`src/rtl/des_pkg.sv`:
```
// Shared DES sequencing constants: round count, state encoding and the key shift schedule.
package des_pkg;

    localparam int unsigned DES_ROUNDS  = 16;
    localparam int unsigned ROUND_IDX_W = 4;

    // Bit i set when round i+1 rotates the key halves by one position (rounds 1, 2, 9, 16).
    localparam logic [DES_ROUNDS-1:0] SINGLE_SHIFT_MASK = 16'b1000_0001_0000_0011;

    typedef enum logic [1:0] {
        ST_IDLE  = 2'd0,
        ST_LOAD  = 2'd1,
        ST_ROUND = 2'd2
    } state_e;

    function automatic logic is_double_shift(input logic [ROUND_IDX_W-1:0] round_index);
        return ~SINGLE_SHIFT_MASK[round_index];
    endfunction

endpackage

```
`src/rtl/des_round_controller_if.sv`:
```
// Request-side and key/round-datapath control signals of the DES round controller.
interface des_round_controller_if;
    import des_pkg::*;

    logic                   start_din;
    logic                   hold_din;
    logic                   ready_dout;
    logic                   key_enable_dout;
    logic                   key_source_sel_dout;
    logic                   key_round_shift_dout;
    logic                   round_valid_dout;
    logic [ROUND_IDX_W-1:0] round_index_dout;
    logic                   first_round_dout;
    logic                   last_round_dout;
    logic                   done_dout;

    modport slave (
        input  start_din, hold_din,
        output ready_dout, key_enable_dout, key_source_sel_dout, key_round_shift_dout,
               round_valid_dout, round_index_dout, first_round_dout, last_round_dout, done_dout
    );

    modport master (
        output start_din, hold_din,
        input  ready_dout, key_enable_dout, key_source_sel_dout, key_round_shift_dout,
               round_valid_dout, round_index_dout, first_round_dout, last_round_dout, done_dout
    );

endinterface

```
`src/rtl/des_shift_schedule.sv`:
```
// Maps a round index to the key rotate amount (0 = rotate by 1, 1 = rotate by 2).
module des_shift_schedule
    import des_pkg::*;
(
    input  logic [ROUND_IDX_W-1:0] round_index_din,
    output logic                   round_shift_dout
);

    assign round_shift_dout = is_double_shift(round_index_din);

endmodule

```
`src/rtl/des_round_controller.sv`:
```
// Sequences one key-load cycle and the 16 DES rounds, driving key generator and round datapath controls.
module des_round_controller
    import des_pkg::*;
(
    input  logic                   clk,
    input  logic                   reset,
    des_round_controller_if.slave  bus
);

    localparam logic [ROUND_IDX_W-1:0] LAST_IDX = ROUND_IDX_W'(DES_ROUNDS - 1);

    state_e                 state_q, state_d;
    logic [ROUND_IDX_W-1:0] cnt_q, cnt_d;
    logic                   sched_shift;

    logic                   ready;
    logic                   key_enable;
    logic                   key_source_sel;
    logic                   key_round_shift;
    logic                   round_valid;
    logic [ROUND_IDX_W-1:0] round_index;
    logic                   first_round;
    logic                   last_round;
    logic                   done;

    des_shift_schedule u_shift_schedule (
        .round_index_din  (cnt_q),
        .round_shift_dout (sched_shift)
    );

    always_ff @(posedge clk or posedge reset) begin
        if (reset) begin
            state_q <= ST_IDLE;
            cnt_q   <= '0;
        end else begin
            state_q <= state_d;
            cnt_q   <= cnt_d;
        end
    end

    // Next state and output decode; hold only reaches the enable/valid/done outputs.
    always_comb begin
        state_d         = state_q;
        cnt_d           = cnt_q;
        ready           = 1'b0;
        key_enable      = 1'b0;
        key_source_sel  = 1'b0;
        key_round_shift = 1'b0;
        round_valid     = 1'b0;
        round_index     = '0;
        first_round     = 1'b0;
        last_round      = 1'b0;
        done            = 1'b0;

        case (state_q)
            ST_IDLE: begin
                ready = 1'b1;
                if (bus.start_din) begin
                    state_d = ST_LOAD;
                    cnt_d   = '0;
                end
            end
            ST_LOAD: begin
                key_enable = ~bus.hold_din;
                if (!bus.hold_din) begin
                    state_d = ST_ROUND;
                end
            end
            ST_ROUND: begin
                key_source_sel  = 1'b1;
                key_enable      = ~bus.hold_din;
                round_valid     = ~bus.hold_din;
                key_round_shift = sched_shift;
                round_index     = cnt_q;
                first_round     = (cnt_q == '0);
                last_round      = (cnt_q == LAST_IDX);
                done            = last_round & round_valid;
                if (!bus.hold_din) begin
                    if (cnt_q == LAST_IDX) begin
                        state_d = ST_IDLE;
                        cnt_d   = '0;
                    end else begin
                        cnt_d = cnt_q + ROUND_IDX_W'(1);
                    end
                end
            end
            default: begin
                state_d = ST_IDLE;
                cnt_d   = '0;
            end
        endcase
    end

    assign bus.ready_dout           = ready;
    assign bus.key_enable_dout      = key_enable;
    assign bus.key_source_sel_dout  = key_source_sel;
    assign bus.key_round_shift_dout = key_round_shift;
    assign bus.round_valid_dout     = round_valid;
    assign bus.round_index_dout     = round_index;
    assign bus.first_round_dout     = first_round;
    assign bus.last_round_dout      = last_round;
    assign bus.done_dout            = done;

endmodule

```
`src/flat_wrapper.sv`:
```
// flat-port wrapper written by rule: the top's interface ports become plain ports
module des_round_controller_flat import des_pkg::*;
  (clk, reset, bus_start_din, bus_hold_din, bus_ready_dout, bus_key_enable_dout, bus_key_source_sel_dout, bus_key_round_shift_dout, bus_round_valid_dout, bus_round_index_dout, bus_first_round_dout, bus_last_round_dout, bus_done_dout);
  des_round_controller_if bus_i ();
  input  logic clk;
  input  logic reset;
  input wire logic [$bits(bus_i.start_din)-1:0] bus_start_din;
  input wire logic [$bits(bus_i.hold_din)-1:0] bus_hold_din;
  output wire logic [$bits(bus_i.ready_dout)-1:0] bus_ready_dout;
  output wire logic [$bits(bus_i.key_enable_dout)-1:0] bus_key_enable_dout;
  output wire logic [$bits(bus_i.key_source_sel_dout)-1:0] bus_key_source_sel_dout;
  output wire logic [$bits(bus_i.key_round_shift_dout)-1:0] bus_key_round_shift_dout;
  output wire logic [$bits(bus_i.round_valid_dout)-1:0] bus_round_valid_dout;
  output wire logic [$bits(bus_i.round_index_dout)-1:0] bus_round_index_dout;
  output wire logic [$bits(bus_i.first_round_dout)-1:0] bus_first_round_dout;
  output wire logic [$bits(bus_i.last_round_dout)-1:0] bus_last_round_dout;
  output wire logic [$bits(bus_i.done_dout)-1:0] bus_done_dout;
  assign bus_i.start_din = bus_start_din;
  assign bus_i.hold_din = bus_hold_din;
  assign bus_ready_dout = bus_i.ready_dout;
  assign bus_key_enable_dout = bus_i.key_enable_dout;
  assign bus_key_source_sel_dout = bus_i.key_source_sel_dout;
  assign bus_key_round_shift_dout = bus_i.key_round_shift_dout;
  assign bus_round_valid_dout = bus_i.round_valid_dout;
  assign bus_round_index_dout = bus_i.round_index_dout;
  assign bus_first_round_dout = bus_i.first_round_dout;
  assign bus_last_round_dout = bus_i.last_round_dout;
  assign bus_done_dout = bus_i.done_dout;
  des_round_controller u_core (.clk(clk), .reset(reset), .bus(bus_i));
endmodule
```
`config.mk`:
```
export PLATFORM = ihp-sg13g2
export DESIGN_NAME = des_round_controller_flat
export DESIGN_NICKNAME = d
export VERILOG_FILES = /design/src/rtl/des_pkg.sv /design/src/rtl/des_round_controller_if.sv /design/src/rtl/des_shift_schedule.sv /design/src/rtl/des_round_controller.sv /design/src/flat_wrapper.sv
export SDC_FILE = /design/constraint.sdc
export NUM_CORES = 1
export LEC_CHECK = 0
export BUFFER_PORTS_ARGS = -buffer_cell sg13g2_buf_4
export CAP_MARGIN = 15
export CORE_AREA = 18 18 81 84
export DETAILED_ROUTE_END_ITERATION = 6
export DIE_AREA = 0 0 99 102
export SKIP_CTS_REPAIR_TIMING = 1
export SLEW_MARGIN = 15
export SYNTH_ARGS = -nofsm -noshare
export SYNTH_HDL_FRONTEND = slang
export SYNTH_SLANG_ARGS = --single-unit
```
`constraint.sdc`:
```
create_clock -name clk -period 1 [get_ports clk]
set_clock_uncertainty 0.15 [all_clocks]
set_input_delay 0.1 -clock clk [delete_from_list [all_inputs] [get_ports clk]]
set_output_delay 0.1 -clock clk [all_outputs]
set_load 0.1 [all_outputs]
```
# == After elaboration in Yosys (flattened, before gate mapping) ==
# Memory sizes are Yosys's and may differ from the RTL's.
# Cells that the tools add are included.
# W data, S select, Z words.
# op_classes
n_addsub,1
n_lt_le_gt_ge,1
n_eq_ne,7
mux,19
n_bitwise,4
reduce_logical,5
# op_table
operator,count
$mux W4,4
$pmux W4 S3,1
$mux W1,9
$mux W2,4
$ne A2 B2 Y1 const B,3
$pmux W2 S3,1
$lt A4 B5 Y1 const B,1
$add A4 B1 Y4 const B,1
$eq A4 B4 Y1 const B,1
$logic_not A4 Y1,1
$reduce_and A4 Y1,1
$not A1 Y1,3
$reduce_and A3 Y1,1
$eq A2 B1 Y1 const B,1
$eq A2 B2 Y1 const B,1
$logic_not A2 Y1,1
$ne A2 B1 Y1 const B,1
$reduce_or A2 Y1,1
$and A1 B1 Y1,1
# totals
register_bits,6
romBits,16
inputBits,4
output_inout_bits,12
mem_count,1
# mem_list
name,words,width,rd,rd_clocked_by_memory_dff,write_ports,line_no,source
(no name shown),16,1,1,0,0,des_pkg.sv:17,return ~SINGLE_SHIFT_MASK[round_index];

# == Longest topological paths before layout ==
# Gate-level depths: netlist (run 1).
# depth
ltp_word,4
mapped_depth,5
mapped_depth_nobuf,4

# == Cells and area by module ==
# Synthesis (run 1) repeated with hierarchy kept, for this count alone.
# unflattened
cells_unflattened,54
hier_area_um2,762.0
# modules_own_cells
module,n_inst,cells_each,area_each_um2
des_round_controller,1,50,723.9
des_shift_schedule,1,4,38.1

# == Worst setup path after synthesis (run 1) ==
# No wires, ideal clock.
# synth_timing
kind,reg-to-output
startpoint,register u_core.state_q[1]
endpoint,output port bus_first_round_dout
arrival_time_ns,1.661
required_ns,0.750
path_slack_ns,-0.911
stages_incl_launch_ff,4
path_cell_list,dfrbpq_1 > nand2b_1 > buf_4 > nor4_1
# synth_via
elab_chain_len,2
# synth_rtl
element,line_no,source
from (decl),des_round_controller.sv:12,"state_e state_q, state_d;"
from (signal assigned),des_round_controller.sv:36,state_q <= state_d;
$eq A2 B2 Y1,des_round_controller.sv:55,case (state_q)
$mux W1,des_round_controller.sv:55,
to (decl),flat_wrapper.sv:15,output wire logic [$bits(bus_i.first_round_dout)-1:0] bus_first_round_dout;
# No other way between the ends.

# == Worst setup path in the final report (run 1) ==
# layout_timing
startpoint,register u_core.cnt_q[0]
endpoint,output port bus_key_round_shift_dout
# layout_via
elab_chain_len,4
# layout_rtl
element,line_no,source
from (decl),des_round_controller.sv:13,"logic [ROUND_IDX_W-1:0] cnt_q, cnt_d;"
from (signal assigned),des_round_controller.sv:37,cnt_q <= cnt_d;
$mem_v2 Z16 W1,n/a,
$mux W1 (not written as such),des_pkg.sv:17,
$not A1 Y1,des_pkg.sv:17,
$mux W1,des_round_controller.sv:55,
to (decl),flat_wrapper.sv:12,output wire logic [$bits(bus_i.key_round_shift_dout)-1:0] bus_key_round_shift_dout;
# No other way between the ends. The select of a mux whose other input is x is not followed.

==> results of run 1 <==
cell families (layout without fill, tap and decap cells):
kind of cell	count (synthesis)	after routing	synth area share, %
XOR/XNOR	3	3	5.941
AO/OA/AOI/OAI	9	9	11.63
AND/OR/NAND/NOR	26	26	34.65
buffers and inverters	6	45	7.673
flip-flops	6	6	40.10
layout by cell type, fill, tap and decap left out:
master	netlist	layout
sg13g2_dfrbpq_2	0	5
sg13g2_nor2b_1	1	1
sg13g2_nand4_1	2	2
sg13g2_a21oi_2	0	1
sg13g2_nor4_2	0	1
sg13g2_buf_16	0	1
sg13g2_buf_4	2	3
sg13g2_o21ai_1	6	6
sg13g2_nand2b_1	3	2
sg13g2_inv_1	3	3
sg13g2_xnor2_1	1	1
sg13g2_nand2_1	1	1
sg13g2_or2_1	1	1
sg13g2_buf_1	0	21
sg13g2_and2_1	5	2
sg13g2_nor3_2	0	1
sg13g2_nand3b_1	6	6
sg13g2_buf_8	0	12
sg13g2_a21oi_1	2	1
sg13g2_a21o_1	1	1
sg13g2_nand3_1	1	1
sg13g2_xor2_1	2	2
sg13g2_nor2_2	0	3
sg13g2_dfrbpq_1	6	1
sg13g2_and2_2	0	3
sg13g2_nand2b_2	0	1
sg13g2_nor2_1	4	1
sg13g2_inv_4	1	1
sg13g2_buf_2	0	4
power by group:
part	internal, mW	switching, mW
logic	0.435	0.573
clock network	0.0702	0.0603
registers	0.426	0.0388
total	0.931	0.672
synthesized netlist by cell type:
| master | instances |
|---|---|
| sg13g2_dfrbpq_1 | 6 |
| sg13g2_nand3b_1 | 6 |
| sg13g2_o21ai_1 | 6 |
| sg13g2_and2_1 | 5 |
| sg13g2_nor2_1 | 4 |
| sg13g2_inv_1 | 3 |
| sg13g2_nand2b_1 | 3 |
| sg13g2_a21oi_1 | 2 |
| sg13g2_buf_4 | 2 |
| sg13g2_nand4_1 | 2 |
| sg13g2_xor2_1 | 2 |
| sg13g2_a21o_1 | 1 |
| sg13g2_inv_4 | 1 |
| sg13g2_nand2_1 | 1 |
| sg13g2_nand3_1 | 1 |
| sg13g2_nor2b_1 | 1 |
| sg13g2_nor3_1 | 1 |
| sg13g2_nor4_1 | 1 |
| sg13g2_or2_1 | 1 |
| sg13g2_xnor2_1 | 1 |
sequential cells by signal (all words and copies together), names as in the netlist:
name	count
u_core.cnt_q	4
u_core.state_q	2
per-layer routing:
layer   vias to the layer above  GRT usage, %  share of wire, %
Metal4                        0             0              0.52
Metal3                        4         4.125                43
Metal2                      211         6.206                57
Metal1                      250             -                 -
Metal5                        -             0                 0
final cells by class:
type | count | area [µm²]
Multi-Input combinational cell | 38 | 428.2
Timing Repair Buffer | 37 | 526.2
Inverter | 4 | 27.22
Fill cell | 267 | 2691
Clock buffer | 4 | 34.47
Sequential cell | 6 | 303.0
worst paths after layout:
kind | start | end | slack (ns) | depth (start not counted)
max | u_core.cnt_q[0]$_DFFE_PP0P_ | bus_key_round_shift_dout | -0.1 | 5
min | bus_start_din | u_core.state_q[0]$_DFFE_PP0P_ | 0.05 | 3
max reg2reg | u_core.cnt_q[0]$_DFFE_PP0P_ | u_core.state_q[1]$_DFFE_PP0P_ | 0.03 | 5
min reg2reg | u_core.state_q[1]$_DFFE_PP0P_ | u_core.cnt_q[0]$_DFFE_PP0P_ | 0.25 | 3
max in group asynchronous | reset | u_core.cnt_q[2]$_DFFE_PP0P_ | 0.54 | 2
min in group asynchronous | reset | u_core.state_q[1]$_DFFE_PP0P_ | 0.14 | 2
worst max-delay path: stages, from the launching register on:
cell and delay [ns]:
sg13g2_dfrbpq_2 0.21, sg13g2_nand4_1 0.13, sg13g2_buf_2 0.13, sg13g2_o21ai_1 0.05, sg13g2_nor2_1 0.07, sg13g2_buf_8 0.11
==> flow_summary.yaml, run 1 <==
final_layout:
  layout-drive-gt1-share_pct: 40.45
  net_count_of_the_finished_layout: 94
  final_design_area_no_fill_um2: 1319
  area.growth.synth_to_final_pct: 79.95
  insertedDiodeCount: 0
  finish.utilization_pct: 32.90
  finish.cell_count_without_fillers: 89
yosys:
  ys_warn_count: 1
  synth_area_per_cell_um2: 14.66
  syn_inst: 50
  sequential_to_total_area_share_from_yosys_stat_pct: 40.10
  syn_area_um2: 733.0
  top_cell_type_s_share_of_synthesized_area_pct: 40.10
  synthesis.nets: 54
  yosys.area.top_type: "sg13g2_dfrbpq_1"
  yosys-top-cells-area: "sg13g2_dfrbpq_1, sg13g2_nand3b_1, sg13g2_o21ai_1, sg13g2_and2_1, sg13g2_buf_4"
  postSynthRegisterBits: 6
  synth.lib_cells_used.distinct: 20
global_routing:
  grt_antenna_before_repair: 0
  grt_pass1_wl_mm: 2.779
  groute.usage.overall_pct: 2.534
  pin_count_of_the_biggest_net_entering_global_routing: 9
  globalRouteOverflowTotal: 0
  first_global_vias: 437
sta:
  fin_ws_ns: -0.09918
  finalSetupViolations: 10
  layout_min_cycle_time_ns: 1.099
  timing.final.max_slew_violations: 0
  final-hold-violation-count: 0
  worst_slew_pin_slew_ns: 0.1760
  headroom_to_the_max_slew_limit_pct: 92.98
  setup_tns_ns: -0.6769
  drv_fanout: 0
  post-route-period-util_pct: 109.9
  fmaxAchievable_mhz: 909.8
  grt_setup_unrepaired: "yes"
  timing.hold.ws_ns: 0.04996
run_status:
  outcome: "finished with violations"
  failed_checks: "negative setup slack"
drt:
  via_per_inst: 5.225
  wl_metal4_um: 10
  drc_errors: 0
  wl_metal2_mm: 1.080
  drt_pre_antenna_iters: 4
  detailroute.wirelength.metal3_um: 820
  first_iter_violations: 32
  drt-wirelength-per-cell_um: 21.46
  ant_nets: 0
  via_count: 465
  detail_route.wirelength_mm: 1.910
die:
  ioPinCount: 16
  die_x_um: 99
  die_y_um: 102
  tapCellCount: 0
  floorplan.die_area_um2: 10100
  placementRows: 17
  core_area_um2: 4010
  initial_utilization_pct: 18.28
clocking:
  clock_tree.buffer_depth: 2
  cts_sinks: 6
  cts_bufs_inserted: 3
  cts.clk_slew.worst_paths_ns: 0.04
  clk-insertion-delay-late_ns: 0.15
  cts_root_buf: "sg13g2_buf_2"
  cts_h_tree_depth: 1
  cts_tree: "done"
placement:
  place.port_buffers: 15
  global_placer_s_final_weighted_congestion: 0.4546
  dpl.hpwl_mm: 1.391
  post_placement_setup_slack_ns: 0.03134
  placed_standard_cell_area_um2: 1032
  placed_cells: 72
setup_path:
  critical_path.endpoint_type: "output port"
  worst-setup-path-type: "flip-flop to output port"
  cp_data_arrival_time_ns: 0.85
  startpoint_type: "flip-flop"
  cp_data_required_time_ns: 0.75
  timing.critical_path.fanout_max: 6
min_path:
  hp-class: "input pin to flip-flop"
power_and_ir_drop:
  total_power_mw: 1.603
  power-per-cell-area_nw_per_um2: 1215
  ir_drop_mv: 9.476
  p_leak_nw: 180.5
job:
  max_cap_viol_count: 0
Note: power is estimated with default switching activity, not from simulation.
==> inputs of run 2 (changes only) <==
CTS_BUF_LIST = sg13g2_buf_16   (was not set)
==> flow_summary.yaml, run 2 (synthesis gave the netlist of run 1 again) <==
job:
  max_cap_viol_count: 0
final_layout:
  fillCellCount: 254
  insertedDiodeCount: 0
  largest-register: "u_core.cnt_q"
  layout-drive-gt1-share_pct: 43.33
  final_common_cell: "sg13g2_buf_1"
  flip_flop_count_of_the_largest_register_after_layout: 4
  net_count_of_the_finished_layout: 95
  area.growth.synth_to_final_pct: 95.30
  most-common-layout-cells: "sg13g2_buf_1, sg13g2_buf_8, sg13g2_nand3b_1, sg13g2_o21ai_1, sg13g2_buf_4"
  biggestRegsByFlops: "u_core.cnt_q x4, u_core.state_q x2"
setup_path:
  worst-setup-path-type: "flip-flop to output port"
  startpoint_type: "flip-flop"
  timing.critical_path.fanout_max: 5
  critical_path.endpoint_type: "output port"
  setup.worst_path.start: "u_core.cnt_q[0]$_DFFE_PP0P_"
  reg2reg_from: "u_core.cnt_q[0]$_DFFE_PP0P_"
  r2r_setup_slack_ns: 0.01
  worstRegToRegCells: 5
  cp_data_arrival_time_ns: 0.81
  cp_data_required_time_ns: 0.75
die:
  placementRows: 17
  floorplan.die_area_um2: 10100
  die_y_um: 102
  core_area_um2: 4010
  tapCellCount: 0
  ioPinCount: 16
  die_x_um: 99
  initial_utilization_pct: 18.28
sta:
  worst_slew_pin_slew_ns: 0.1748
  final-hold-violation-count: 0
  layout_min_cycle_time_ns: 1.065
  finalSetupViolations: 5
  fmaxAchievable_mhz: 939.2
  timing.final.max_slew_violations: 0
  grt_setup_unrepaired: "yes"
  headroom_to_the_max_slew_limit_pct: 93.03
  setup_tns_ns: -0.2065
  post-route-period-util_pct: 106.5
  fin_ws_ns: -0.06470
  drv_fanout: 0
clocking:
  cts.clk_slew.worst_paths_ns: 0.02
  cts_root_buf: "sg13g2_buf_16"
  cts_bufs_inserted: 3
  cts_h_tree_depth: 1
  clk-insertion-delay-late_ns: 0.12
  cts_tree: "done"
  cts_sinks: 6
  clock_tree.buffer_depth: 2
placement:
  post_placement_setup_slack_ns: 0.03134
  global_placer_s_final_weighted_congestion: 0.4546
  place.port_buffers: 15
  dpl.hpwl_mm: 1.391
power_and_ir_drop:
  power-per-cell-area_nw_per_um2: 1387
  ir_drop_mv: 13.29
  p_leak_nw: 177.8
drt:
  wl_metal2_mm: 1.146
  detail_route.wirelength_mm: 1.913
  via_count: 483
  via_per_inst: 5.367
  drc_errors: 0
  drt-wirelength-per-cell_um: 21.26
  first_iter_violations: 64
  drt_pre_antenna_iters: 3
  wl_metal4_um: 3
  ant_nets: 0
  detailroute.wirelength.metal3_um: 763
  highest_layer: "Metal4"
global_routing:
  first_global_vias: 432
  grt_antenna_before_repair: 0
  groute.usage.overall_pct: 2.441
  globalRouteOverflowTotal: 0
  grt_pass1_wl_mm: 2.728
  pin_count_of_the_biggest_net_entering_global_routing: 9
run_status:
  outcome: "finished with violations"
  failed_checks: "negative setup slack"
min_path:
  hp-start: "bus_start_din"
  number_of_cells_traversed_by_the_worst_hold_path: 3
  hp-class: "input pin to flip-flop"
## run 2: cell types whose count changed in the layout (fill, tap and decap cells not counted), sizes merged
cell	before	now
inv	4	5
## run 2: final timing paths
path,end
worst max-delay path,bus_done_dout
worst min-delay path,u_core.state_q[0]$_DFFE_PP0P_
worst max register to register,u_core.state_q[1]$_DFFE_PP0P_
worst min register to register,u_core.state_q[0]$_DFFE_PP0P_
max in group asynchronous,u_core.cnt_q[2]$_DFFE_PP0P_
min in group asynchronous,u_core.state_q[1]$_DFFE_PP0P_
## run 2: critical path: stages, from the launching register on
cell and delay, ns:
sg13g2_dfrbpq_2 0.20, sg13g2_nand4_1 0.14, sg13g2_buf_2 0.13, sg13g2_nor3_2 0.09
sg13g2_buf_8 0.13
## run 2: where the power goes
part / internal (mW) / total, mW / switching [mW]
clock: 0.438 / 0.541 / 0.102
combinational: 0.399 / 0.978 / 0.578
sequential: 0.428 / 0.468 / 0.0395
total: 1.27 / 1.99 / 0.720
## run 2: metal layers
| layer | up-vias | track usage [%] |
|---|---|---|
| Metal5 | - | 0 |
| Metal4 | 0 | 0 |
| Metal3 | 2 | 3.939 |
| Metal2 | 226 | 6.018 |
| Metal1 | 255 | - |
## run 2: metrics by stage
step	instance area (µm²)	power [mW]	hold WS, ns	util, %	std cells
after floorplan	769.3	1.025	0.1094	-	50
after global placement	1032	1.221	0.1819	25.75	72
after detailed placement	1032	1.230	0.1876	25.75	72
after CTS	1174	1.775	0.08743	29.28	76
after global routing	1432	2.072	0.1164	35.70	90
final	1432	1.986	0.09495	35.70	90
## run 2: final cells by class
type                    instances  area, µm²  area share (%)
repair buffers                 38      528.0           36.88
multi-input cells              38      424.6           29.66
flip-flops and latches          6      303.0           21.17
clock buffers                   3      136.1           9.506
inverters                       4      34.47           2.408
clock inverters                 1      5.443          0.3802
==> inputs of run 3 (changes only) <==
CELL_PAD_IN_SITES_DETAIL_PLACEMENT = 2   (was not set)
CELL_PAD_IN_SITES_GLOBAL_PLACEMENT = 2   (was not set)
PLACE_DENSITY_LB_ADDON = 0.1   (was not set)
==> flow_summary.yaml, run 3 (synthesis gave the netlist of run 1 again) <==
sta:
  grt_setup_unrepaired: "yes"
  finalSetupViolations: 7
  fmaxAchievable_mhz: 926.7
  fin_ws_ns: -0.07905
  headroom_to_the_max_slew_limit_pct: 92.94
  worst_slew_pin_slew_ns: 0.1769
  final-hold-violation-count: 0
  drv_fanout: 0
  timing.final.max_slew_violations: 0
  layout_min_cycle_time_ns: 1.079
  post-route-period-util_pct: 107.9
  setup_tns_ns: -0.3300
power_and_ir_drop:
  p_leak_nw: 173.1
  total_power_mw: 2.055
  ir_drop_mv: 6.553
  power-per-cell-area_nw_per_um2: 1376
die:
  core_area_um2: 4010
  ioPinCount: 16
  die_y_um: 102
  die_x_um: 99
  tapCellCount: 0
  placementRows: 17
  floorplan.die_area_um2: 10100
  initial_utilization_pct: 18.28
final_layout:
  largest-register: "u_core.cnt_q"
  most-common-layout-cells: "sg13g2_buf_1, sg13g2_buf_8, sg13g2_nand3b_1, sg13g2_o21ai_1, sg13g2_buf_4"
  insertedDiodeCount: 0
  area.growth.synth_to_final_pct: 103.7
  net_count_of_the_finished_layout: 94
  flip_flop_count_of_the_largest_register_after_layout: 4
  biggestRegsByFlops: "u_core.cnt_q x4, u_core.state_q x2"
  finish.utilization_pct: 37.24
  finish.cell_count_without_fillers: 89
  layout-drive-gt1-share_pct: 46.07
  final_common_cell: "sg13g2_buf_1"
setup_path:
  cp_data_arrival_time_ns: 0.83
  cpMostUsedCell: "sg13g2_buf_8"
  startpoint_type: "flip-flop"
  crit_path_max_incr_delay_ns: 0.17
  timing.critical_path.fanout_max: 6
  worst_path_max_delay_cell: "sg13g2_dfrbpq_1"
  cp_data_required_time_ns: 0.75
  critical_path.endpoint_type: "output port"
  worst-setup-path-type: "flip-flop to output port"
  worstPathCellList: "nand2b_2, buf_8, nor4_2, buf_8"
global_routing:
  grt_antenna_before_repair: 0
  groute.usage.overall_pct: 2.920
  globalRouteOverflowTotal: 0
  grt_pass1_wl_mm: 3.189
  pin_count_of_the_biggest_net_entering_global_routing: 8
  first_global_vias: 502
drt:
  drt-wirelength-per-cell_um: 23.79
  ant_nets: 0
  detail_route.wirelength_mm: 2.117
  first_iter_violations: 11
  drt_pre_antenna_iters: 3
  drc_errors: 0
  via_count: 474
  via_per_inst: 5.326
clocking:
  cts_root_buf: "sg13g2_buf_16"
  cts_sinks: 6
  cts_tree: "done"
  cts_h_tree_depth: 1
  cts_bufs_inserted: 3
  cts.clk_slew.worst_paths_ns: 0.02
  clk-insertion-delay-late_ns: 0.12
  clock_tree.buffer_depth: 2
placement:
  placed_cells: 73
  place.port_buffers: 15
  dpl.hpwl_mm: 1.575
  global_placer_s_final_weighted_congestion: 0.4537
run_status:
  outcome: "finished with violations"
  failed_checks: "negative setup slack"
job:
  max_cap_viol_count: 0
min_path:
  hp-class: "input pin to flip-flop"
==> run 3: changes by cell type in the layout (fill, tap and decap cells not counted), sizes merged <==
cell / before / now
buf: 41 / 40
==> run 3: metrics by stage <==
stage	area [µm²]	hold WS (ns)	setup slack, ns
detailed placement	1041	0.2094	0.009350
global route	1493	0.1281	-0.1393
global placement	1041	0.2076	0.04749
CTS	1183	0.09440	-0.1230
floorplan	769.3	0.1094	-0.2892
finish	1493	0.09734	-0.07905
==> run 3: final timing paths <==
| path | start | end | slack, ns | cells past startpoint |
|---|---|---|---|---|
| setup / recovery | u_core.state_q[0]$_DFFE_PP0P_ | bus_first_round_dout | -0.08 | 4 |
| hold / removal | bus_start_din | u_core.state_q[0]$_DFFE_PP0P_ | 0.1 | 3 |
| setup reg to reg | u_core.cnt_q[2]$_DFFE_PP0P_ | u_core.state_q[1]$_DFFE_PP0P_ | -0.02 | 6 |
| hold reg to reg | u_core.state_q[1]$_DFFE_PP0P_ | u_core.state_q[0]$_DFFE_PP0P_ | 0.21 | 2 |
| max in group asynchronous | reset | u_core.cnt_q[2]$_DFFE_PP0P_ | 0.50 | 2 |
| min in group asynchronous | reset | u_core.state_q[1]$_DFFE_PP0P_ | 0.17 | 2 |
==> run 3: cell type report <==
type,instances,area [µm²]
Sequential cell,6,303.0
Multi-Input combinational cell,38,424.6
Clock buffer,3,136.1
Fill cell,272,2517
Clock inverter,1,5.443
Timing Repair Buffer,37,589.7
Inverter,4,34.47
==> run 3: routing by layer <==
layer / vias up / track usage [%] / routed length, µm
Metal5: - / 0 / 0
Metal1: 254 / - / -
Metal3: 0 / 4.534 / 859
Metal2: 220 / 7.428 / 1258
Metal4: 0 / 0 / 0
==> run 3: worst max-delay path: cells and delay by family, from the launching register on <==
| kind | cells | cell delay, ns |
|---|---|---|
| buffers and inverters | 2 | 0.25 |
| DFF | 1 | 0.17 |
| and+or+nand+nor | 2 | 0.29 |
==> run 3: power by group <==
group | switching [mW] | internal (mW)
registers | 0.0373 | 0.428
logic | 0.589 | 0.461
clock network | 0.102 | 0.438
